===== src/rtl/uart_pkg.sv =====
// Framing constants and state encoding shared by the UART transmitter and receiver,
// so both ends of a link agree on parity modes and oversampling.
package uart_pkg;

    localparam int PARITY_NONE = 0;
    localparam int PARITY_ODD  = 1;
    localparam int PARITY_EVEN = 2;

    localparam int DEFAULT_OVERSAMPLE = 16;

    typedef enum logic [2:0] {
        ST_IDLE,
        ST_START,
        ST_DATA,
        ST_PARITY,
        ST_STOP
    } uart_state_e;

    // Even mode yields the XOR of the byte, odd mode its inverse; none yields 0.
    function automatic logic parity_bit(input logic [7:0] value, input int mode);
        logic x;
        x = ^value;
        if (mode == PARITY_EVEN) begin
            return x;
        end else if (mode == PARITY_ODD) begin
            return ~x;
        end
        return 1'b0;
    endfunction

endpackage


===== src/rtl/uart_tx.sv =====
// UART transmitter: start bit, 8 data bits LSB first, optional parity, 1 or 2 stop bits,
// each bit held for OVERSAMPLE clocks. Start/busy/done handshake toward the client.
module uart_tx
    import uart_pkg::*;
#(
    parameter int OVERSAMPLE = DEFAULT_OVERSAMPLE,
    parameter int PARITY     = PARITY_NONE,
    parameter int STOP_BITS  = 1
) (
    input  logic       clk,
    input  logic       rst,
    input  logic       start,
    input  logic [7:0] data,
    output logic       TX,
    output logic       busy,
    output logic       done
);

    localparam int CNT_W = (OVERSAMPLE > 2) ? $clog2(OVERSAMPLE) : 1;
    localparam logic [CNT_W-1:0] CNT_LAST = CNT_W'(OVERSAMPLE - 1);
    localparam logic STOP_LAST = (STOP_BITS == 2);

    if (OVERSAMPLE < 2) begin : g_bad_oversample
        $error("uart_tx: OVERSAMPLE must be at least 2");
    end
    if (PARITY != PARITY_NONE && PARITY != PARITY_ODD && PARITY != PARITY_EVEN) begin : g_bad_parity
        $error("uart_tx: PARITY must be 0 (none), 1 (odd) or 2 (even)");
    end
    if (STOP_BITS != 1 && STOP_BITS != 2) begin : g_bad_stop
        $error("uart_tx: STOP_BITS must be 1 or 2");
    end

    uart_state_e      state_q, state_d;
    logic [CNT_W-1:0] cnt_q, cnt_d;
    logic [2:0]       bit_idx_q, bit_idx_d;
    logic             stop_idx_q, stop_idx_d;
    logic [7:0]       shift_q, shift_d;
    logic             parity_q, parity_d;
    logic             tx_q, tx_d;
    logic             done_q, done_d;
    logic             bit_end;

    always_ff @(posedge clk) begin
        if (rst) begin
            state_q    <= ST_IDLE;
            cnt_q      <= '0;
            bit_idx_q  <= '0;
            stop_idx_q <= 1'b0;
            shift_q    <= '0;
            parity_q   <= 1'b0;
            tx_q       <= 1'b1;
            done_q     <= 1'b0;
        end else begin
            state_q    <= state_d;
            cnt_q      <= cnt_d;
            bit_idx_q  <= bit_idx_d;
            stop_idx_q <= stop_idx_d;
            shift_q    <= shift_d;
            parity_q   <= parity_d;
            tx_q       <= tx_d;
            done_q     <= done_d;
        end
    end

    always_comb begin
        state_d    = state_q;
        cnt_d      = cnt_q;
        bit_idx_d  = bit_idx_q;
        stop_idx_d = stop_idx_q;
        shift_d    = shift_q;
        parity_d   = parity_q;
        done_d     = 1'b0;
        tx_d       = 1'b1;

        bit_end = (cnt_q == CNT_LAST);
        if (state_q != ST_IDLE) begin
            cnt_d = bit_end ? '0 : cnt_q + 1'b1;
        end

        case (state_q)
            ST_IDLE: begin
                if (start) begin
                    state_d    = ST_START;
                    shift_d    = data;
                    parity_d   = parity_bit(data, PARITY);
                    cnt_d      = '0;
                    bit_idx_d  = '0;
                    stop_idx_d = 1'b0;
                end
            end
            ST_START: begin
                if (bit_end) begin
                    state_d = ST_DATA;
                end
            end
            ST_DATA: begin
                if (bit_end) begin
                    shift_d   = {1'b0, shift_q[7:1]};
                    bit_idx_d = bit_idx_q + 3'd1;
                    if (bit_idx_q == 3'd7) begin
                        state_d = (PARITY != PARITY_NONE) ? ST_PARITY : ST_STOP;
                    end
                end
            end
            ST_PARITY: begin
                if (bit_end) begin
                    state_d = ST_STOP;
                end
            end
            ST_STOP: begin
                if (bit_end) begin
                    if (stop_idx_q == STOP_LAST) begin
                        state_d = ST_IDLE;
                        done_d  = 1'b1;
                    end else begin
                        stop_idx_d = stop_idx_q + 1'b1;
                    end
                end
            end
            default: begin
                state_d = ST_IDLE;
            end
        endcase

        // TX is registered, so its next value follows the state being entered.
        case (state_d)
            ST_START:  tx_d = 1'b0;
            ST_DATA:   tx_d = shift_d[0];
            ST_PARITY: tx_d = parity_d;
            default:   tx_d = 1'b1;
        endcase
    end

    assign TX   = tx_q;
    assign busy = (state_q != ST_IDLE);
    assign done = done_q;

endmodule


===== config.mk =====
export PLATFORM = asap7
export DESIGN_NAME = uart_tx
export DESIGN_NICKNAME = d
export VERILOG_FILES = /design/src/rtl/uart_pkg.sv /design/src/rtl/uart_tx.sv
export SDC_FILE = /design/constraint.sdc
export NUM_CORES = 1
export LEC_CHECK = 0
export ABC_AREA = 0
export BUFFER_PORTS_ARGS = -buffer_cell BUFx4_ASAP7_75t_R
export CORE_MARGIN = 1.5
export CORE_UTILIZATION = 40
export CORNER = BC
export CTS_CLUSTER_DIAMETER = 50
export DETAILED_ROUTE_END_ITERATION = 10
export GPL_TIMING_DRIVEN = 0
export PLACE_DENSITY_LB_ADDON = 0.12
export SYNTH_ARGS = -nofsm -noshare
export SYNTH_HDL_FRONTEND = slang
export SYNTH_SLANG_ARGS = --single-unit
export TNS_END_PERCENT = 20

===== constraint.sdc =====
# times in ps, capacitances in fF
create_clock -name clk -period 210 [get_ports clk]
set_input_delay 10.5 -clock clk [delete_from_list [all_inputs] [get_ports clk]]
set_output_delay 10.5 -clock clk [all_outputs]
set_load 5 [all_outputs]

===== asap7_excerpts/config.mk =====
# Some lines of asap7/config.mk
# A value set with ?= is a default, which the design's own settings replace.
export DONT_USE_CELLS          = *x1p*_ASAP7* *xp*_ASAP7*
export DONT_USE_CELLS          += SDF* ICG*
export IO_PLACER_H             ?= M4
export IO_PLACER_V             ?= M5
export MIN_ROUTING_LAYER       ?= M2
export MIN_CLK_ROUTING_LAYER   ?= M4
export MAX_ROUTING_LAYER       ?= M7

===== asap7_excerpts/tech.lef =====
# Some lines of asap7/lef/asap7_tech_1x_201209.lef
LAYER M2
  TYPE ROUTING ;
  DIRECTION HORIZONTAL ;
  WIDTH 0.018 ;
  PITCH 0.045 0.036 ;
END M2
LAYER M3
  TYPE ROUTING ;
  DIRECTION VERTICAL ;
  PITCH 0.036 ;
  WIDTH 0.018 ;
END M3
LAYER M4
  TYPE ROUTING ;
  DIRECTION HORIZONTAL ;
  PITCH 0.048 ;
  WIDTH 0.024 ;
END M4
LAYER M5
  TYPE ROUTING ;
  DIRECTION VERTICAL ;
  PITCH 0.048 ;
  WIDTH 0.024 ;
END M5
LAYER M6
  TYPE ROUTING ;
  DIRECTION HORIZONTAL ;
  PITCH 0.064 ;
  WIDTH 0.032 ;
END M6
LAYER M7
  TYPE ROUTING ;
  DIRECTION VERTICAL ;
  PITCH 0.064 ;
  WIDTH 0.032 ;
  TYPE ROUTING ;
  DIRECTION VERTICAL ;
END M7
# Some lines of asap7/lef/asap7sc7p5t_28_R_1x_220121a.lef
SITE asap7sc7p5t
  CLASS CORE ;
  SIZE 0.054 BY 0.270 ;
END asap7sc7p5t

===== asap7_excerpts/setRC.tcl =====
# Some lines of asap7/setRC.tcl
# Resistance in kohm and capacitance in fF, per um of wire. Final timing uses extracted values instead.
set_layer_rc -layer M2 -resistance 4.62311E-02 -capacitance 1.84542E-01
set_layer_rc -layer M3 -resistance 3.63251E-02 -capacitance 1.53955E-01
set_layer_rc -layer M4 -resistance 2.03083E-02 -capacitance 1.89434E-01
set_layer_rc -layer M5 -resistance 1.93005E-02 -capacitance 1.71593E-01
set_layer_rc -layer M6 -resistance 1.18619E-02 -capacitance 1.76146E-01
set_layer_rc -layer M7 -resistance 1.25311E-02 -capacitance 1.47030E-01
set_wire_rc -signal -resistance 3.23151E-02 -capacitance 1.73323E-01
set_wire_rc -clock -resistance 5.13971E-02 -capacitance 1.44549E-01

===== asap7_excerpts/cells.lib =====
/* An excerpt, not the whole library; the values are those that the flow read. It holds, for a
   selection of cell families, the type with the most total area after synthesis of run 1. It also
   covers part of the worst setup path after layout of run 1. Some of that path's arcs have their
   delay table, with only the index points near the path's slews and loads. Where several tables fit
   an arc's edges, the slowest sets its delay; tables that set no delay on this path are left out.
   All files have the units and conditions of the first. Other cells, attributes and tables are
   omitted. */
/* asap7/lib/NLDM/asap7sc7p5t_INVBUF_RVT_FF_nldm_220122.lib.gz */
library (asap7sc7p5t_INVBUF_RVT_FF_nldm_211120) {
  delay_model : table_lookup;
  capacitive_load_unit (1,ff);
  leakage_power_unit : "1pW";
  time_unit : "1ps";
  voltage_unit : "1V";
  nom_temperature : 0;
  nom_voltage : 0.77;
  operating_conditions (PVT_0P77V_0C) {
    process : 1;
    temperature : 0;
    voltage : 0.77;
  }
  lu_table_template (delay_template_7x7_x1) {
    variable_1 : input_net_transition;
    variable_2 : total_output_net_capacitance;
  }
  cell (BUFx3_ASAP7_75t_R) {
    area : 0.08748;
    pin (Y) {
      direction : output;
      function : "A";
      timing () {
        related_pin : "A";
        timing_sense : positive_unate;
        timing_type : combinational;
        cell_fall (delay_template_7x7_x1) {
          index_1 ("20, 40");
          index_2 ("5.76, 11.52, 23.04");
          values ( \
            "21.196, 26.0084, 35.091", \
            "26.0286, 30.9357, 40.0614" \
          );
        }
      }
    }
    pin (A) {
      direction : input;
      capacitance : 0.693513;
      rise_capacitance : 0.693366;
      fall_capacitance : 0.693513;
    }
  }
  cell (INVx1_ASAP7_75t_R) {
    area : 0.04374;
    leakage_power () {
      value : 32.6162;
    }
    pin (Y) {
      direction : output;
      function : "!A";
    }
    pin (A) {
      direction : input;
      capacitance : 0.683716;
      rise_capacitance : 0.683678;
      fall_capacitance : 0.683716;
    }
  }
}
/* asap7/lib/NLDM/asap7sc7p5t_OA_RVT_FF_nldm_211120.lib.gz */
library (asap7sc7p5t_OA_RVT_FF_nldm_211120) {
  lu_table_template (delay_template_7x7_x1) {
    variable_1 : input_net_transition;
    variable_2 : total_output_net_capacitance;
  }
  cell (OA21x2_ASAP7_75t_R) {
    area : 0.10206;
    leakage_power () {
      value : 118.393;
    }
    pin (Y) {
      direction : output;
      function : "(A1 * B) + (A2 * B)";
      timing () {
        related_pin : "A2";
        timing_sense : positive_unate;
        timing_type : combinational;
        cell_fall (delay_template_7x7_x1) {
          index_1 ("5, 10, 20");
          index_2 ("1.44, 2.88");
          values ( \
            "16.8908, 19.3758", \
            "18.2879, 20.7219", \
            "21.2878, 23.7336" \
          );
        }
      }
      timing () {
        related_pin : "B";
        timing_sense : positive_unate;
        timing_type : combinational;
        when : "(A1 * A2)";
        cell_fall (delay_template_7x7_x1) {
          index_1 ("5, 10");
          index_2 ("1.44, 2.88, 5.76");
          values ( \
            "12.4677, 14.5516, 18.2006", \
            "14.1352, 16.1933, 19.8461" \
          );
        }
      }
    }
    pin (A1) {
      direction : input;
      capacitance : 0.618357;
      rise_capacitance : 0.61012;
      fall_capacitance : 0.618357;
    }
    pin (A2) {
      direction : input;
      capacitance : 0.64849;
      rise_capacitance : 0.64849;
      fall_capacitance : 0.648421;
    }
    pin (B) {
      direction : input;
      capacitance : 0.636321;
      rise_capacitance : 0.636321;
      fall_capacitance : 0.629252;
    }
  }
}
/* asap7/lib/NLDM/asap7sc7p5t_SIMPLE_RVT_FF_nldm_211120.lib.gz */
library (asap7sc7p5t_SIMPLE_RVT_FF_nldm_250407) {
  lu_table_template (delay_template_7x7) {
    variable_1 : input_net_transition;
    variable_2 : total_output_net_capacitance;
  }
  cell (NAND2x1_ASAP7_75t_R) {
    area : 0.08748;
    cell_leakage_power : 73.0228;
    leakage_power () {
      value : 73.0228;
    }
    pin (Y) {
      direction : output;
      function : "(!A) + (!B)";
    }
    pin (A) {
      direction : input;
      capacitance : 1.07898;
      rise_capacitance : 1.07898;
      fall_capacitance : 1.04531;
    }
    pin (B) {
      direction : input;
      capacitance : 1.08055;
      rise_capacitance : 1.07894;
      fall_capacitance : 1.08055;
    }
  }
  cell (NOR2x1_ASAP7_75t_R) {
    area : 0.08748;
    cell_leakage_power : 45.8729;
    leakage_power () {
      value : 45.8729;
    }
    pin (Y) {
      direction : output;
      function : "(!A * !B)";
      timing () {
        related_pin : "B";
        timing_sense : negative_unate;
        timing_type : combinational;
        cell_rise (delay_template_7x7) {
          index_1 ("5, 10");
          index_2 ("0.72, 1.44");
          values ( \
            "5.97304, 7.93538", \
            "7.35075, 9.4301" \
          );
        }
      }
    }
    pin (A) {
      direction : input;
      capacitance : 1.08944;
      rise_capacitance : 1.05275;
      fall_capacitance : 1.08944;
    }
    pin (B) {
      direction : input;
      capacitance : 1.10419;
      rise_capacitance : 1.10419;
      fall_capacitance : 1.10223;
    }
  }
  cell (OR4x2_ASAP7_75t_R) {
    area : 0.11664;
    pin (Y) {
      direction : output;
      function : "(A) + (B) + (C) + (D)";
      timing () {
        related_pin : "A";
        timing_sense : positive_unate;
        timing_type : combinational;
        cell_fall (delay_template_7x7) {
          index_1 ("10, 20, 40, 80");
          index_2 ("2.88, 5.76");
          values ( \
            "32.2239, 37.4677", \
            "34.8224, 40.0703", \
            "40.4556, 45.665", \
            "49.3401, 54.6352" \
          );
        }
      }
      timing () {
        related_pin : "D";
        timing_sense : positive_unate;
        timing_type : combinational;
        cell_fall (delay_template_7x7) {
          index_1 ("20, 40");
          index_2 ("1.44, 2.88, 5.76");
          values ( \
            "33.878, 37.1541, 42.398", \
            "36.5125, 39.7872, 45.0362" \
          );
        }
      }
    }
    pin (A) {
      direction : input;
      capacitance : 0.656953;
      rise_capacitance : 0.656953;
      fall_capacitance : 0.655805;
    }
    pin (B) {
      direction : input;
      capacitance : 0.61397;
      rise_capacitance : 0.602273;
      fall_capacitance : 0.61397;
    }
    pin (C) {
      direction : input;
      capacitance : 0.611683;
      rise_capacitance : 0.599487;
      fall_capacitance : 0.611683;
    }
    pin (D) {
      direction : input;
      capacitance : 0.629715;
      rise_capacitance : 0.616013;
      fall_capacitance : 0.629715;
    }
  }
}
/* asap7/lib/NLDM/asap7sc7p5t_SEQ_RVT_FF_nldm_220123.lib */
library (asap7sc7p5t_SEQ_RVT_FF_nldm_220123) {
  lu_table_template (delay_template_7x7) {
    variable_1 : input_net_transition;
    variable_2 : total_output_net_capacitance;
  }
  cell (DFFHQNx1_ASAP7_75t_R) {
    area : 0.2916;
    leakage_power () {
      value : 150.698;
    }
    pin (QN) {
      direction : output;
      function : "IQN";
    }
    pin (CLK) {
      direction : input;
      capacitance : 0.52201;
      rise_capacitance : 0.517449;
      fall_capacitance : 0.52201;
    }
    pin (D) {
      direction : input;
      capacitance : 0.62135;
      rise_capacitance : 0.62135;
      fall_capacitance : 0.619256;
    }
    ff (IQN,IQNN) {
      clocked_on : "CLK";
      next_state : "!D";
    }
  }
  cell (DFFHQNx2_ASAP7_75t_R) {
    area : 0.30618;
    pin (QN) {
      direction : output;
      function : "IQN";
      timing () {
        related_pin : "CLK";
        timing_sense : non_unate;
        timing_type : rising_edge;
        cell_fall (delay_template_7x7) {
          index_1 ("10, 20, 40");
          index_2 ("1.44, 2.88, 5.76");
          values ( \
            "41.4538, 45.5373, 52.0612", \
            "44.188, 48.2708, 54.794", \
            "48.1432, 52.2227, 58.7419" \
          );
        }
      }
    }
    pin (CLK) {
      direction : input;
      capacitance : 0.521959;
      rise_capacitance : 0.517415;
      fall_capacitance : 0.521959;
    }
    pin (D) {
      direction : input;
      capacitance : 0.621553;
      rise_capacitance : 0.621553;
      fall_capacitance : 0.619432;
    }
    ff (IQN,IQNN) {
      clocked_on : "CLK";
      next_state : "!D";
    }
  }
}

Word-level counts from Yosys, hierarchy flattened

Cells that the tools add are included.

Register bits after elaboration: 22
Output and inout port bits: 3
Logic and storage cells: 59

Add/sub/neg operators: 3
Equality and inequality tests: 12
Multiplexer cells: 26
Bitwise logic cells: 2
Reduce and logical (&&, ||, !) cells: 7

Operator list:

| kind                | count |
|---|---|
| $mux 3              | 9 |
| $mux 4              | 4 |
| $mux 8              | 2 |
| $pmux 8 s2          | 1 |
| $pmux 3 s5          | 1 |
| $eq 3x2->1 const B  | 4 |
| $eq 3x1->1 const B  | 2 |
| $eq 3x3->1 const B  | 2 |
| $mux 1              | 6 |
| $ne 2x2->1 const B  | 3 |
| $pmux 3 s2          | 1 |
| $reduce_and 3->1    | 2 |
| $add 4x1->4 const B | 1 |
| $eq 4x4->1 const B  | 1 |
| $reduce_bool 2->1   | 2 |
| $add 3x1->3 const B | 1 |
| $logic_not 3->1     | 1 |
| $pmux 1 s3          | 1 |
| $reduce_bool 3->1   | 1 |
| $reduce_or 3->1     | 1 |
| $not 1->1           | 2 |
| $pmux 1 s2          | 1 |
| $add 1x1->1 const B | 1 |

Depth between registers and ports, before layout

Gate-level depths: netlist of run 1.

Depth after elaboration: 6
Mapped depth: 6

Least setup slack after synthesis of run 1

OpenSTA, ideal clock, no wires.

Kind: register to register
Start: register cnt_q[0]
End: register shift_q[6]
Setup time: 15.4 ps
Arrival: 183.4 ps
Slack: 11.2 ps
Stages on the path, launching flop included: 7
Buffers on the path: 1
Clock period less this slack: 198.8 ps
Cells stage by stage: DFFHQNx1 -> OR4x2 -> OR4x2 -> BUFx3 -> OA21x2 -> OA21x2 -> NOR2x1

Cells in the longest elaborated chain, start to end: 3

RTL lines:

| what                       | line          | source |
|---|---|---|
| start, declared            | uart_tx.sv:34 | `logic [CNT_W-1:0] cnt_q, cnt_d;` |
| start signal, assigned     | uart_tx.sv:55 | `cnt_q <= cnt_d;` |
| $eq 4x4->1                 | uart_tx.sv:75 | `bit_end = (cnt_q == CNT_LAST);` |
| $ne 2x2->1 (no line)       | n/a           |  |
| $reduce_and 3->1 (no line) | n/a           |  |
| end signal, assigned       | uart_tx.sv:58 | `shift_q <= shift_d;` |
| end, declared              | uart_tx.sv:37 | `logic [7:0] shift_q, shift_d;` |

No other way between the ends.
A chain may end at the register's enable or synchronous reset.

Worst setup path in the final report of run 1

Start: register cnt_q[0]
End: register shift_q[5]

Same word-level chain as after synthesis.

Cells and area after synthesis of run 1, for the excerpt's cell types

Instances and area:

| library cell                  | count | area (um^2) |
|---|---|---|
| DFFHQNx1                      | 21    | 6.124 |
| OA21x2                        | 18    | 1.837 |
| NOR2x1                        | 16    | 1.400 |
| NAND2x1                       | 9     | 0.787 |
| INVx1                         | 16    | 0.700 |
| OR4x2                         | 2     | 0.233 |
| BUFx3                         | 1     | 0.087 |
| types not in the excerpt (17) | 40    | 4.170 |
| total                         | 123   | 15.338 |

Slew, load and delay along the final worst setup path of run 1

Loads are pin plus wire capacitance. Wire resistance can move a delay away from a plain table lookup.

Kind: register to register
Clock arrival at the launching flip-flop: 34.5 ps

Arc by arc:

| library cell | arc       | transitions  | wire delay to the input (ps) | input transition (ps) | load (fF) | arc delay (ps) |
|---|---|---|---|---|---|---|
| DFFHQNx2     | CLK -> QN | rise -> fall | 0.0                          | 25.9                  | 3.78      | 51.3 |
| OR4x2        | A -> Y    | fall -> fall | 0.4                          | 24.0                  | 4.44      | 38.6 |
| OR4x2        | D -> Y    | fall -> fall | 0.3                          | 21.0                  | 4.66      | 40.3 |
| BUFx3        | A -> Y    | fall -> fall | 0.5                          | 21.8                  | 8.03      | 23.0 |
| OA21x2       | A2 -> Y   | fall -> fall | 0.9                          | 18.1                  | 0.96      | 19.9 |
| OA21x2       | B -> Y    | fall -> fall | 0.1                          | 6.9                   | 1.15      | 12.7 |
| NOR2x1       | B -> Y    | fall -> rise | 0.1                          | 8.0                   | 0.86      | 7.2 |

Arrival: 229.8 ps
Data required time: 236.4 ps
Slack: 6.6 ps

==> qor.yml, run 1 <==
start_util_pct: 41.9
stdcell_area_um2: 18.6
yosysSeqAreaShare_pct: 39.9
fin_setup_tns_ps: 0
wl_per_cell_um: 1.41
power_density_nw_per_um2: 15400
p_seq_share_pct: 56.3
grt_usage_pct: 3.96
swShare_pct: 27.0
ys_types: 24
io_pins: 14
port_buffers: 12
startpoint_type: "flip-flop"
drive_gt1_share_pct: 36.1
postSynthCellCount: 123
place.gp.congestion: 0.466
yosysWarnings: 1
status: "complete, no violations"
cts.clk_slew.worst_paths_ps: 26
cts_buffers: 3
grt_pass1_wl_um: 443
syn_area_um2: 15.3
cp.required_ps: 236
setup_violations: 0
cts_tree: "built"
clkPwrFrac_pct: 25.1
slew_headroom_pct: 86.0
grt_pass1_vias: 1062
synthTopCellsByArea: "DFFHQNx1 (40%), OA21x2 (12%), NOR2x1 (9.1%), NAND2x1 (5.1%), INVx1 (4.6%)"
synth_top_area_cell: "DFFHQNx1"
overflow: 0
cts.sinks: 21
period_share_pct: 96.9
p_leak_nw: 11.3
final_hold_viol_count: 0
p_sw_mw: 0.0773
synth_top_area_share_pct: 39.9
synth_area_per_cell_um2: 0.125
dr.pass1.iters: 2
areaGrowthSynthToFinish_pct: 21.0
skew_ps: 2.42
wl_um: 266
cap_violations: 0
place_area_um2: 17.8
post-route-util_pct: 50.8
clk_latency_ps: 35
place_hpwl_um: 197
via_count: 1087
end_kind: "flip-flop"
drc_errors: 0
rsz0062_at_grt: "false"
crit_type: "flip-flop to flip-flop"
worstPathArrival_ps: 230
nNetsFinal: 156
peakVddDrop_v: 0.00372
ys_seq_elements: 21
insertedDiodeCount: 0
drt-initial-drc-count: 25
cts_root_buf: "BUFx2"
hp-class: "primary input to flip-flop"
final_antenna_net_count: 0
die_h_um: 9.19
max_freq_mhz: 4920
row_count: 22
die_area_um2: 84.5
routed_via_density: 5.78
syn_nets: 134
grt_max_degree: 12
fin_total_pwr_mw: 0.287
p_int_mw: 0.209
hold_slack_ps: 6.02
die-width_um: 9.19
crit_fanout: 10
worst_slew_pin_slew_ps: 44.8
p_comb_share_pct: 18.6
core_um2: 36.6
htree_num_levels: 1
final.min_clock_period_ps: 203
cts_buffer_depth: 2
slew_violations: 0
## layout by cell type (no fill, tap or decap)
cell type / instances
DFFHQNx1: 20
OA21x2: 18
INVx1: 16
NOR2x1: 16
BUFx4: 12
BUFx2: 9
NAND2x1: 9
OR3x1: 6
AND3x1: 5
BUFx3: 4
AO21x1: 4
AOI21x1: 4
OR4x1: 4
OR4x2: 2
AND2x2: 2
OAI21x1: 2
AOI211x1: 2
AND4x1: 1
OR2x2: 1
OA211x2: 1
OA31x2: 1
AO32x1: 1
AND3x2: 1
AO221x1: 1
OR5x1: 1
DFFHQNx2: 1
## metal layers
metal / routed length (µm) / up-vias / global-route usage (%) / part of all wire (%)
M1: - / 461 / - / -
M3: 119 / 47 / 6.99 / 45
M5: 13 / 0 / 1.91 / 4.9
M2: 116 / 566 / 9.12 / 44
M4: 16 / 13 / 1.42 / 6.0
M6: 0 / 0 / 0 / 0
M7: 0 / - / 0 / 0
## state kept, by name (all words and copies together) (netlist names)
signal / count
TX: 1
bit_idx_q: 3
cnt_q: 4
done: 1
parity_q: 1
shift_q: 8
state_q: 3
## Yosys cell counts
library cell and number:
DFFHQNx1 21, OA21x2 18, INVx1 16, NOR2x1 16
NAND2x1 9, OR3x1 6, AND3x1 5, AO21x1 4
AOI21x1 4, OR4x1 4, BUFx2 3, AND2x2 2
AOI211x1 2, OAI21x1 2, OR4x2 2, AND3x2 1
AND4x1 1, AO221x1 1, AO32x1 1, BUFx3 1
OA211x2 1, OA31x2 1, OR2x2 1, OR5x1 1
## cell type report
type,count,area [µm²]
Multi-Input combinational cell,82,8.21
Clock buffer,4,0.292
Timing Repair Buffer,17,1.63
Buffer,4,0.306
Fill cell,190,18.0
Sequential cell,21,6.14
Inverter,16,0.700
Tap cell,44,1.28
## path summary, 6_finish.rpt
kind	start	to	slack [ps]	cells after the start
max	cnt_q[0]	shift_q[5]	7	6
min	rst	shift_q[3]	6	3
max reg2reg	cnt_q[0]	shift_q[5]	7	6
min reg2reg	parity_q	parity_q	44	2
## power by group through the flow
stage                     registers, mW  clock network (mW)  logic (mW)
final                             0.161              0.0720      0.0534
after global routing              0.162              0.0775      0.0559
after CTS                         0.161              0.0731      0.0523
after detailed placement          0.167                   0      0.0512
after global placement            0.167                   0      0.0510
after floorplan                   0.167                   0      0.0388
## worst max-delay path: stages (launching register included)
cell and delay [ps]:
DFFHQNx2 51, OR4x2 39, OR4x2 40, BUFx3 23, OA21x2 20, OA21x2 13, NOR2x1 7
## per-stage QoR
step | cells | setup WS (ps)
4_1_cts | 185 | 1.02
5_1_grt | 188 | 0.943
3_5_place_dp | 179 | 1.59
2_1_floorplan | 123 | 11.2
6_report | 188 | 6.58
3_3_place_gp | 179 | 2.29
## cell families (layout without fill, tap and decap cells)
family	Yosys count	after routing	share of synthesized area [%]
buffers and inverters	20	41	6.56
and+or+nand+nor	48	48	28.5
DFF	21	21	39.9
AOI/OAI and AO/OA	34	34	25.0
## timing repair
| action | in CTS | in global routing |
|---|---|---|
| hold endpoints to repair | 5 | 0 |
| endpoints found under the setup margin | 0 | 6 |
| setup buffers | 0 | 3 |
| hold buffers | 2 | 0 |
| gates resized for setup | 0 | 1 |
Power figures use the tool's default switching activity.
==> run 2, diff against run 1 <==
--- a/config.mk
+++ b/config.mk
@@ -10,6 +10,7 @@
 export CORE_MARGIN = 1.5
 export CORE_UTILIZATION = 40
 export CORNER = BC
+export CTS_BUF_LIST = BUFx8_ASAP7_75t_R
 export CTS_CLUSTER_DIAMETER = 50
 export DETAILED_ROUTE_END_ITERATION = 10
 export GPL_TIMING_DRIVEN = 0
==> run 2 against run 1 <==
  * Setup slack about the same
  * Sequential cell count unchanged
  * Die area unchanged
  * Power up 15%
  * Wire length down 2.3%
  * Global-route usage about the same
  * Register-to-register slack about the same
  * Largest cell class unchanged
  * Largest power group unchanged
==> qor.yml, run 2 (same netlist as run 1, synthesis figures left out) <==
wl_per_cell_um: 1.40  # -1.2%
clk_latency_ps: 34  # about the same
drt-initial-drc-count: 29  # +16%
min_from: "rst"
stdcell_area_um2: 18.7  # +0.55%
power_density_nw_per_um2: 17700  # +15%
skew_ps: 1.48  # -0.932 ps
max_freq_mhz: 4920  # about the same
status: "complete, no violations"
regArea_um2: 6.14  # unchanged
peakVddDrop_v: 0.00505  # +36%
cts.sinks: 21  # unchanged
timing.rr.start: "cnt_q[0]"
nNetsFinal: 154  # -1.3%
hp-class: "primary input to flip-flop"
hold_slack_ps: 8.64  # +2.61 ps
end_kind: "flip-flop"
final_hold_viol_count: 0  # unchanged
crit_chain: "OR4x2, OR4x2, BUFx3, OR4x1, AOI21x1"
worstPathArrival_ps: 228  # -2 ps
via_count: 1069  # -1.7%
slew_violations: 0  # unchanged
fin_setup_tns_ps: 0  # unchanged
start_util_pct: 41.9  # unchanged
final_cell_mix: "DFFHQNx1 (20), OA21x2 (18), INVx1 (17), NOR2x1 (16), BUFx4 (12)"
wl_m4_um: 17  # +6.3%
grt_usage_pct: 3.94  # -0.025 points
row_count: 22  # unchanged
p_leak_nw: 11.3  # about the same
cts_root_buf: "BUFx8"
slew_headroom_pct: 86.0  # about the same
grt_pass1_wl_um: 445  # +0.45%
critPathMaxStageDelay_ps: 48  # -3 ps
cts_tree: "built"
crit_type: "flip-flop to flip-flop"
p_comb_share_pct: 16.0  # -2.6 points
m3_length_um: 117  # -1.7%
grt_pass1_vias: 1055  # -0.66%
clkPwrFrac_pct: 34.8  # +9.7 points
die-width_um: 9.19  # unchanged
regMostFlops: "shift_q"
period_share_pct: 96.9  # about the same
overflow: 0  # unchanged
place_area_um2: 17.8  # unchanged
core_um2: 36.6  # unchanged
crit_slowest_cell: "DFFHQNx2"
cts.clk_slew.worst_paths_ps: 12  # -14 ps
final_antenna_net_count: 0  # unchanged
port_buffers: 12  # unchanged
wl_um: 260  # -2.3%
reg_top3: "shift_q x8, cnt_q x4"
crit_fanout: 10  # unchanged
die_h_um: 9.19  # unchanged
p_sw_mw: 0.0796  # +3.0%
layout_commonest_cell: "DFFHQNx1"
place.gp.congestion: 0.466  # unchanged
htree_num_levels: 1  # unchanged
p_int_mw: 0.251  # +20%
drc_errors: 0  # unchanged
cts_buffers: 3  # unchanged
fin_cells: 186  # -1.1%
routed_via_density: 5.75  # -0.60%
crit_path_frequent_cell: "OR4x2"
wl_m2_um: 113  # -2.6%
drive_gt1_share_pct: 34.5  # -1.6 points
worst_slew_pin_slew_ps: 44.7  # -0.0836 ps
fin_total_pwr_mw: 0.331  # +15%
place_hpwl_um: 197  # unchanged
final.min_clock_period_ps: 203  # -0.0139 ps
cp.required_ps: 234  # -2 ps
largest_register_ffs: 8  # unchanged
pre_cts_ws_ps: 1.59  # unchanged
setup_violations: 0  # unchanged
dr.pass1.iters: 3  # +1
dp_cells: 179  # unchanged
multi_input_area_um2: 8.21  # unchanged
startpoint_type: "flip-flop"
p_seq_share_pct: 49.3  # -7.0 points
areaGrowthSynthToFinish_pct: 21.7
cts_buffer_depth: 2  # unchanged
grt_max_degree: 12  # unchanged
swShare_pct: 24.1  # -2.9 points
die_area_um2: 84.5  # unchanged
fillCellCount: 192  # +1.1%
post-route-util_pct: 51.0  # +0.28 points
rsz0062_at_grt: "false"
io_pins: 14  # unchanged
worstSetupStartpoint: "cnt_q[0]"
cap_violations: 0  # unchanged
post-route-worst-setup-slack_ps: 6.60  # +0.0139 ps
insertedDiodeCount: 0  # unchanged
[run 2: cell count changes in the layout (fill, tap and decap cells not counted)]
cell | previous run | this run
BUFx2 | 9 | 5
INVx1 | 16 | 17
BUFx3 | 4 | 2
BUFx8 | 0 | 3
[run 2: worst paths after layout]
| path | end | slack, ps | depth (start not counted) |
|---|---|---|---|
| hold / removal | shift_q[3] | 9 | 3 |
| setup reg to reg | bit_idx_q[2] | 7 | 5 |
| setup / recovery | bit_idx_q[2] | 7 | 5 |
| hold reg to reg | parity_q | 44 | 2 |
[run 2: layout make-up]
class                   instances  share of cell area [%]
repair buffers                 15                    7.81
inverters                      16                    3.75
plain buffers                   4                    1.64
clock inverters                 1                   0.234
multi-input cells              82                    44.0
clock buffers                   3                    2.81
well taps                      44                    6.87
flip-flops and latches         21                    32.9
[run 2: worst max-delay path: cells and delay by family, from the launching register on]
family | cells | cell delay, ps
simple gates | 3 | 111
flops | 1 | 48
buf+inv | 1 | 23
compound gates | 1 | 9
[run 2: metal layers]
layer	track usage, %	part of all wire, %
M7	0	0
M6	0	0
M3	6.95	45
M4	1.42	6.5
M2	9.28	43
M5	1.62	4.6
[run 2: power by group through the flow]
stage	Combinational, mW	Sequential [mW]	Clock [mW]
finish	0.0529	0.163	0.115
global route	0.0556	0.163	0.120
CTS	0.0523	0.163	0.116
detailed placement	0.0512	0.167	0
global placement	0.0510	0.167	0
floorplan	0.0388	0.167	0
[run 2: timing repair]
item                                    4_1_cts  5_1_grt
resized for setup                             0        1
endpoints found under the hold margin         5        0
endpoints found under the setup margin        0        6
setup buffers                                 0        1
hold buffers                                  2        0
==> run 3, diff against run 2 <==
--- a/config.mk
+++ b/config.mk
@@ -10,11 +10,11 @@
 export CORE_MARGIN = 1.5
 export CORE_UTILIZATION = 40
 export CORNER = BC
-export CTS_BUF_LIST = BUFx8_ASAP7_75t_R
+export CTS_BUF_LIST = BUFx2_ASAP7_75t_R BUFx4_ASAP7_75t_R BUFx8_ASAP7_75t_R
 export CTS_CLUSTER_DIAMETER = 50
 export DETAILED_ROUTE_END_ITERATION = 10
 export GPL_TIMING_DRIVEN = 0
-export PLACE_DENSITY_LB_ADDON = 0.12
+export PLACE_DENSITY = 0.65
 export SYNTH_ARGS = -nofsm -noshare
 export SYNTH_HDL_FRONTEND = slang
 export SYNTH_SLANG_ARGS = --single-unit
==> run 3 against run 2 <==
  * Core utilization is 0.28 points lower
  * Global-route usage about the same
  * Die area unchanged
  * Setup slack got worse by 0.73 ps
  * Via count increased by 2.4%
  * Sequential cell count is the same
  * Clock power is 36% lower
  * Count of clock-buffer cells in the layout unchanged
  * Design area shrank 0.55%
  * Wire length is 1.9% lower
  * Non-clock buffer count grew 2
  * Critical path type unchanged
  * Critical endpoint unchanged
  * Largest power group unchanged
  * Highest routed layer unchanged
==> qor.yml, run 3 (same netlist as run 1, synthesis figures left out) <==
place_hpwl_um: 198  # +0.25%
grt_usage_pct: 3.95  # +0.010 points
reg_top3: "shift_q x8, cnt_q x4"
fillCellCount: 197  # +2.6%
drc_errors: 0  # unchanged
final_hold_viol_count: 0  # unchanged
place.gp.congestion: 0.471  # +1.1%
slew_violations: 0  # unchanged
insertedDiodeCount: 0  # unchanged
cts_buffer_depth: 2  # unchanged
critPathMaxStageDelay_ps: 48  # about the same
wl_m2_um: 107  # -5.3%
startpoint_type: "flip-flop"
nNetsFinal: 156  # +1.3%
start_util_pct: 41.9  # unchanged
final.min_clock_period_ps: 204  # +0.732 ps
post-route-worst-setup-slack_ps: 5.86  # -0.732 ps
dr.pass1.iters: 3  # unchanged
largest_register_ffs: 8  # unchanged
reg2reg_depth: 5  # unchanged
pre_cts_ws_ps: 2.69  # +1.10 ps
setup_violations: 0  # unchanged
clk_latency_ps: 36  # +2 ps
core_um2: 36.6  # unchanged
crit_family: "simple AND/OR/NAND/NOR gates"
cts.sinks: 21  # unchanged
areaGrowthSynthToFinish_pct: 21.0
grt_pass1_vias: 1070  # +1.4%
crit_fanout: 10  # unchanged
stdcell_area_um2: 18.6  # -0.55%
slew_headroom_pct: 86.5  # +0.42 points
drt-initial-drc-count: 22  # -24%
cap_violations: 0  # unchanged
fin_setup_tns_ps: 0  # unchanged
die-width_um: 9.19  # unchanged
p_leak_nw: 11.2  # -0.64%
cp.required_ps: 235  # about the same
die_area_um2: 84.5  # unchanged
routed_via_density: 5.82  # +1.3%
overflow: 0  # unchanged
path_buf_inv: 1  # unchanged
crit_path_frequent_cell: "OR4x2"
crit_cells: 5  # unchanged
end_kind: "flip-flop"
io_pins: 14  # unchanged
peakVddDrop_v: 0.00389  # -23%
regMostFlops: "shift_q"
cts_buffers: 3  # unchanged
port_buffers: 12  # unchanged
worst_slew_pin_slew_ps: 43.3  # -1.34 ps
rsz0062_at_grt: "false"
row_count: 22  # unchanged
crit_type: "flip-flop to flip-flop"
r2r_slack_ps: 6  # about the same
power_density_nw_per_um2: 15500  # -12%
wl_m4_um: 19  # +12%
cts_tree: "built"
crit_end: "bit_idx_q[2]"
grt_max_degree: 14  # +2
max_freq_mhz: 4900  # -0.36%
layout_commonest_cell: "DFFHQNx1"
timing.rr.start: "cnt_q[1]"
crit_slowest_cell: "DFFHQNx1"
reg2reg_to: "bit_idx_q[2]"
skew_ps: 3.63  # +2.15 ps
drive_gt1_share_pct: 36.1  # +1.6 points
cts_root_buf: "BUFx2"
final_cell_mix: "DFFHQNx1 (20), OA21x2 (18), INVx1 (16), NOR2x1 (16), BUFx4 (12)"
place_area_um2: 17.8  # unchanged
die_h_um: 9.19  # unchanged
worstPathArrival_ps: 229  # about the same
status: "complete, no violations"
cts.clk_slew.worst_paths_ps: 31  # +18 ps
worstSetupStartpoint: "cnt_q[1]"
wl_um: 255  # -1.9%
period_share_pct: 97.2  # +0.35 points
wl_per_cell_um: 1.36  # -3.0%
crit_chain: "OR4x2, OR4x2, BUFx3, OR4x1, AOI21x1"
via_count: 1095  # +2.4%
grt_pass1_wl_um: 445  # unchanged
m3_length_um: 118  # +0.85%
htree_num_levels: 1  # unchanged
fin_total_pwr_mw: 0.289  # -13%
hp-class: "primary input to flip-flop"
final_antenna_net_count: 0  # unchanged
==> run 3: cell types whose count changed in the layout (fill, tap and decap cells not counted) <==
cell,before,now
BUFx8,3,0
BUFx2,5,9
INVx4,0,1
BUFx3,2,3
INVx1,17,16
==> run 3: layer usage <==
metal,part of all wire (%),track usage (%),vias to the layer above
M7,0,0,-
M6,0,0,0
M5,3.5,1.03,0
M4,7.5,1.84,13
M3,46,7.57,44
M2,42,8.76,577
M1,-,-,461
==> run 3: worst min path at each step <==
stage	startpoint	endpoint	slack [ps]	cells after the start
after floorplan	data[0]	shift_q[0]	16	2
after global placement	rst	shift_q[0]	34	2
after detailed placement	data[0]	shift_q[0]	35	3
after CTS	rst	shift_q[4]	4	3
after global routing	rst	shift_q[4]	4	3
final	rst	shift_q[4]	3	3
==> run 3: power breakdown <==
group          switching, mW  total, mW  leakage (nW)  internal [mW]
clock                 0.0506     0.0733         0.196         0.0227
combinational         0.0271     0.0540          7.59         0.0269
sequential           0.00384      0.161          3.46          0.157
total                 0.0815      0.289          11.2          0.207
==> run 3: what timing repair did <==
item                                    CTS  global route
hold endpoints to repair                  5             0
setup buffers                             1             1
hold buffers                              3             0
endpoints found under the setup margin    1             2
gates resized for setup                   1             0
==> run 3: metrics by stage <==
stage               hold slack [ps]  util (%)  std cells
finish                         2.85      50.8        188
global route                   4.15      50.8        188
CTS                            4.02      50.5        187
detailed placement             34.7      48.8        179
global placement               34.0      48.8        179
floorplan                      16.4         -        123
==> run 3: cell type report <==
type | instances | area, µm² | share of cell area, %
Clock inverter | 1 | 0.0875 | 0.471
Buffer | 4 | 0.306 | 1.65
Timing Repair Buffer | 17 | 1.62 | 8.72
Multi-Input combinational cell | 82 | 8.21 | 44.2
Tap cell | 44 | 1.28 | 6.91
Sequential cell | 21 | 6.14 | 33.1
Clock buffer | 3 | 0.219 | 1.18
Inverter | 16 | 0.700 | 3.77
==> run 3: worst register-to-register path, stage by stage, from the launching register on <==
cell and delay [ps]:
DFFHQNx1 48, OR4x2 41, OR4x2 41, BUFx3 24
OR4x1 30, AOI21x1 9
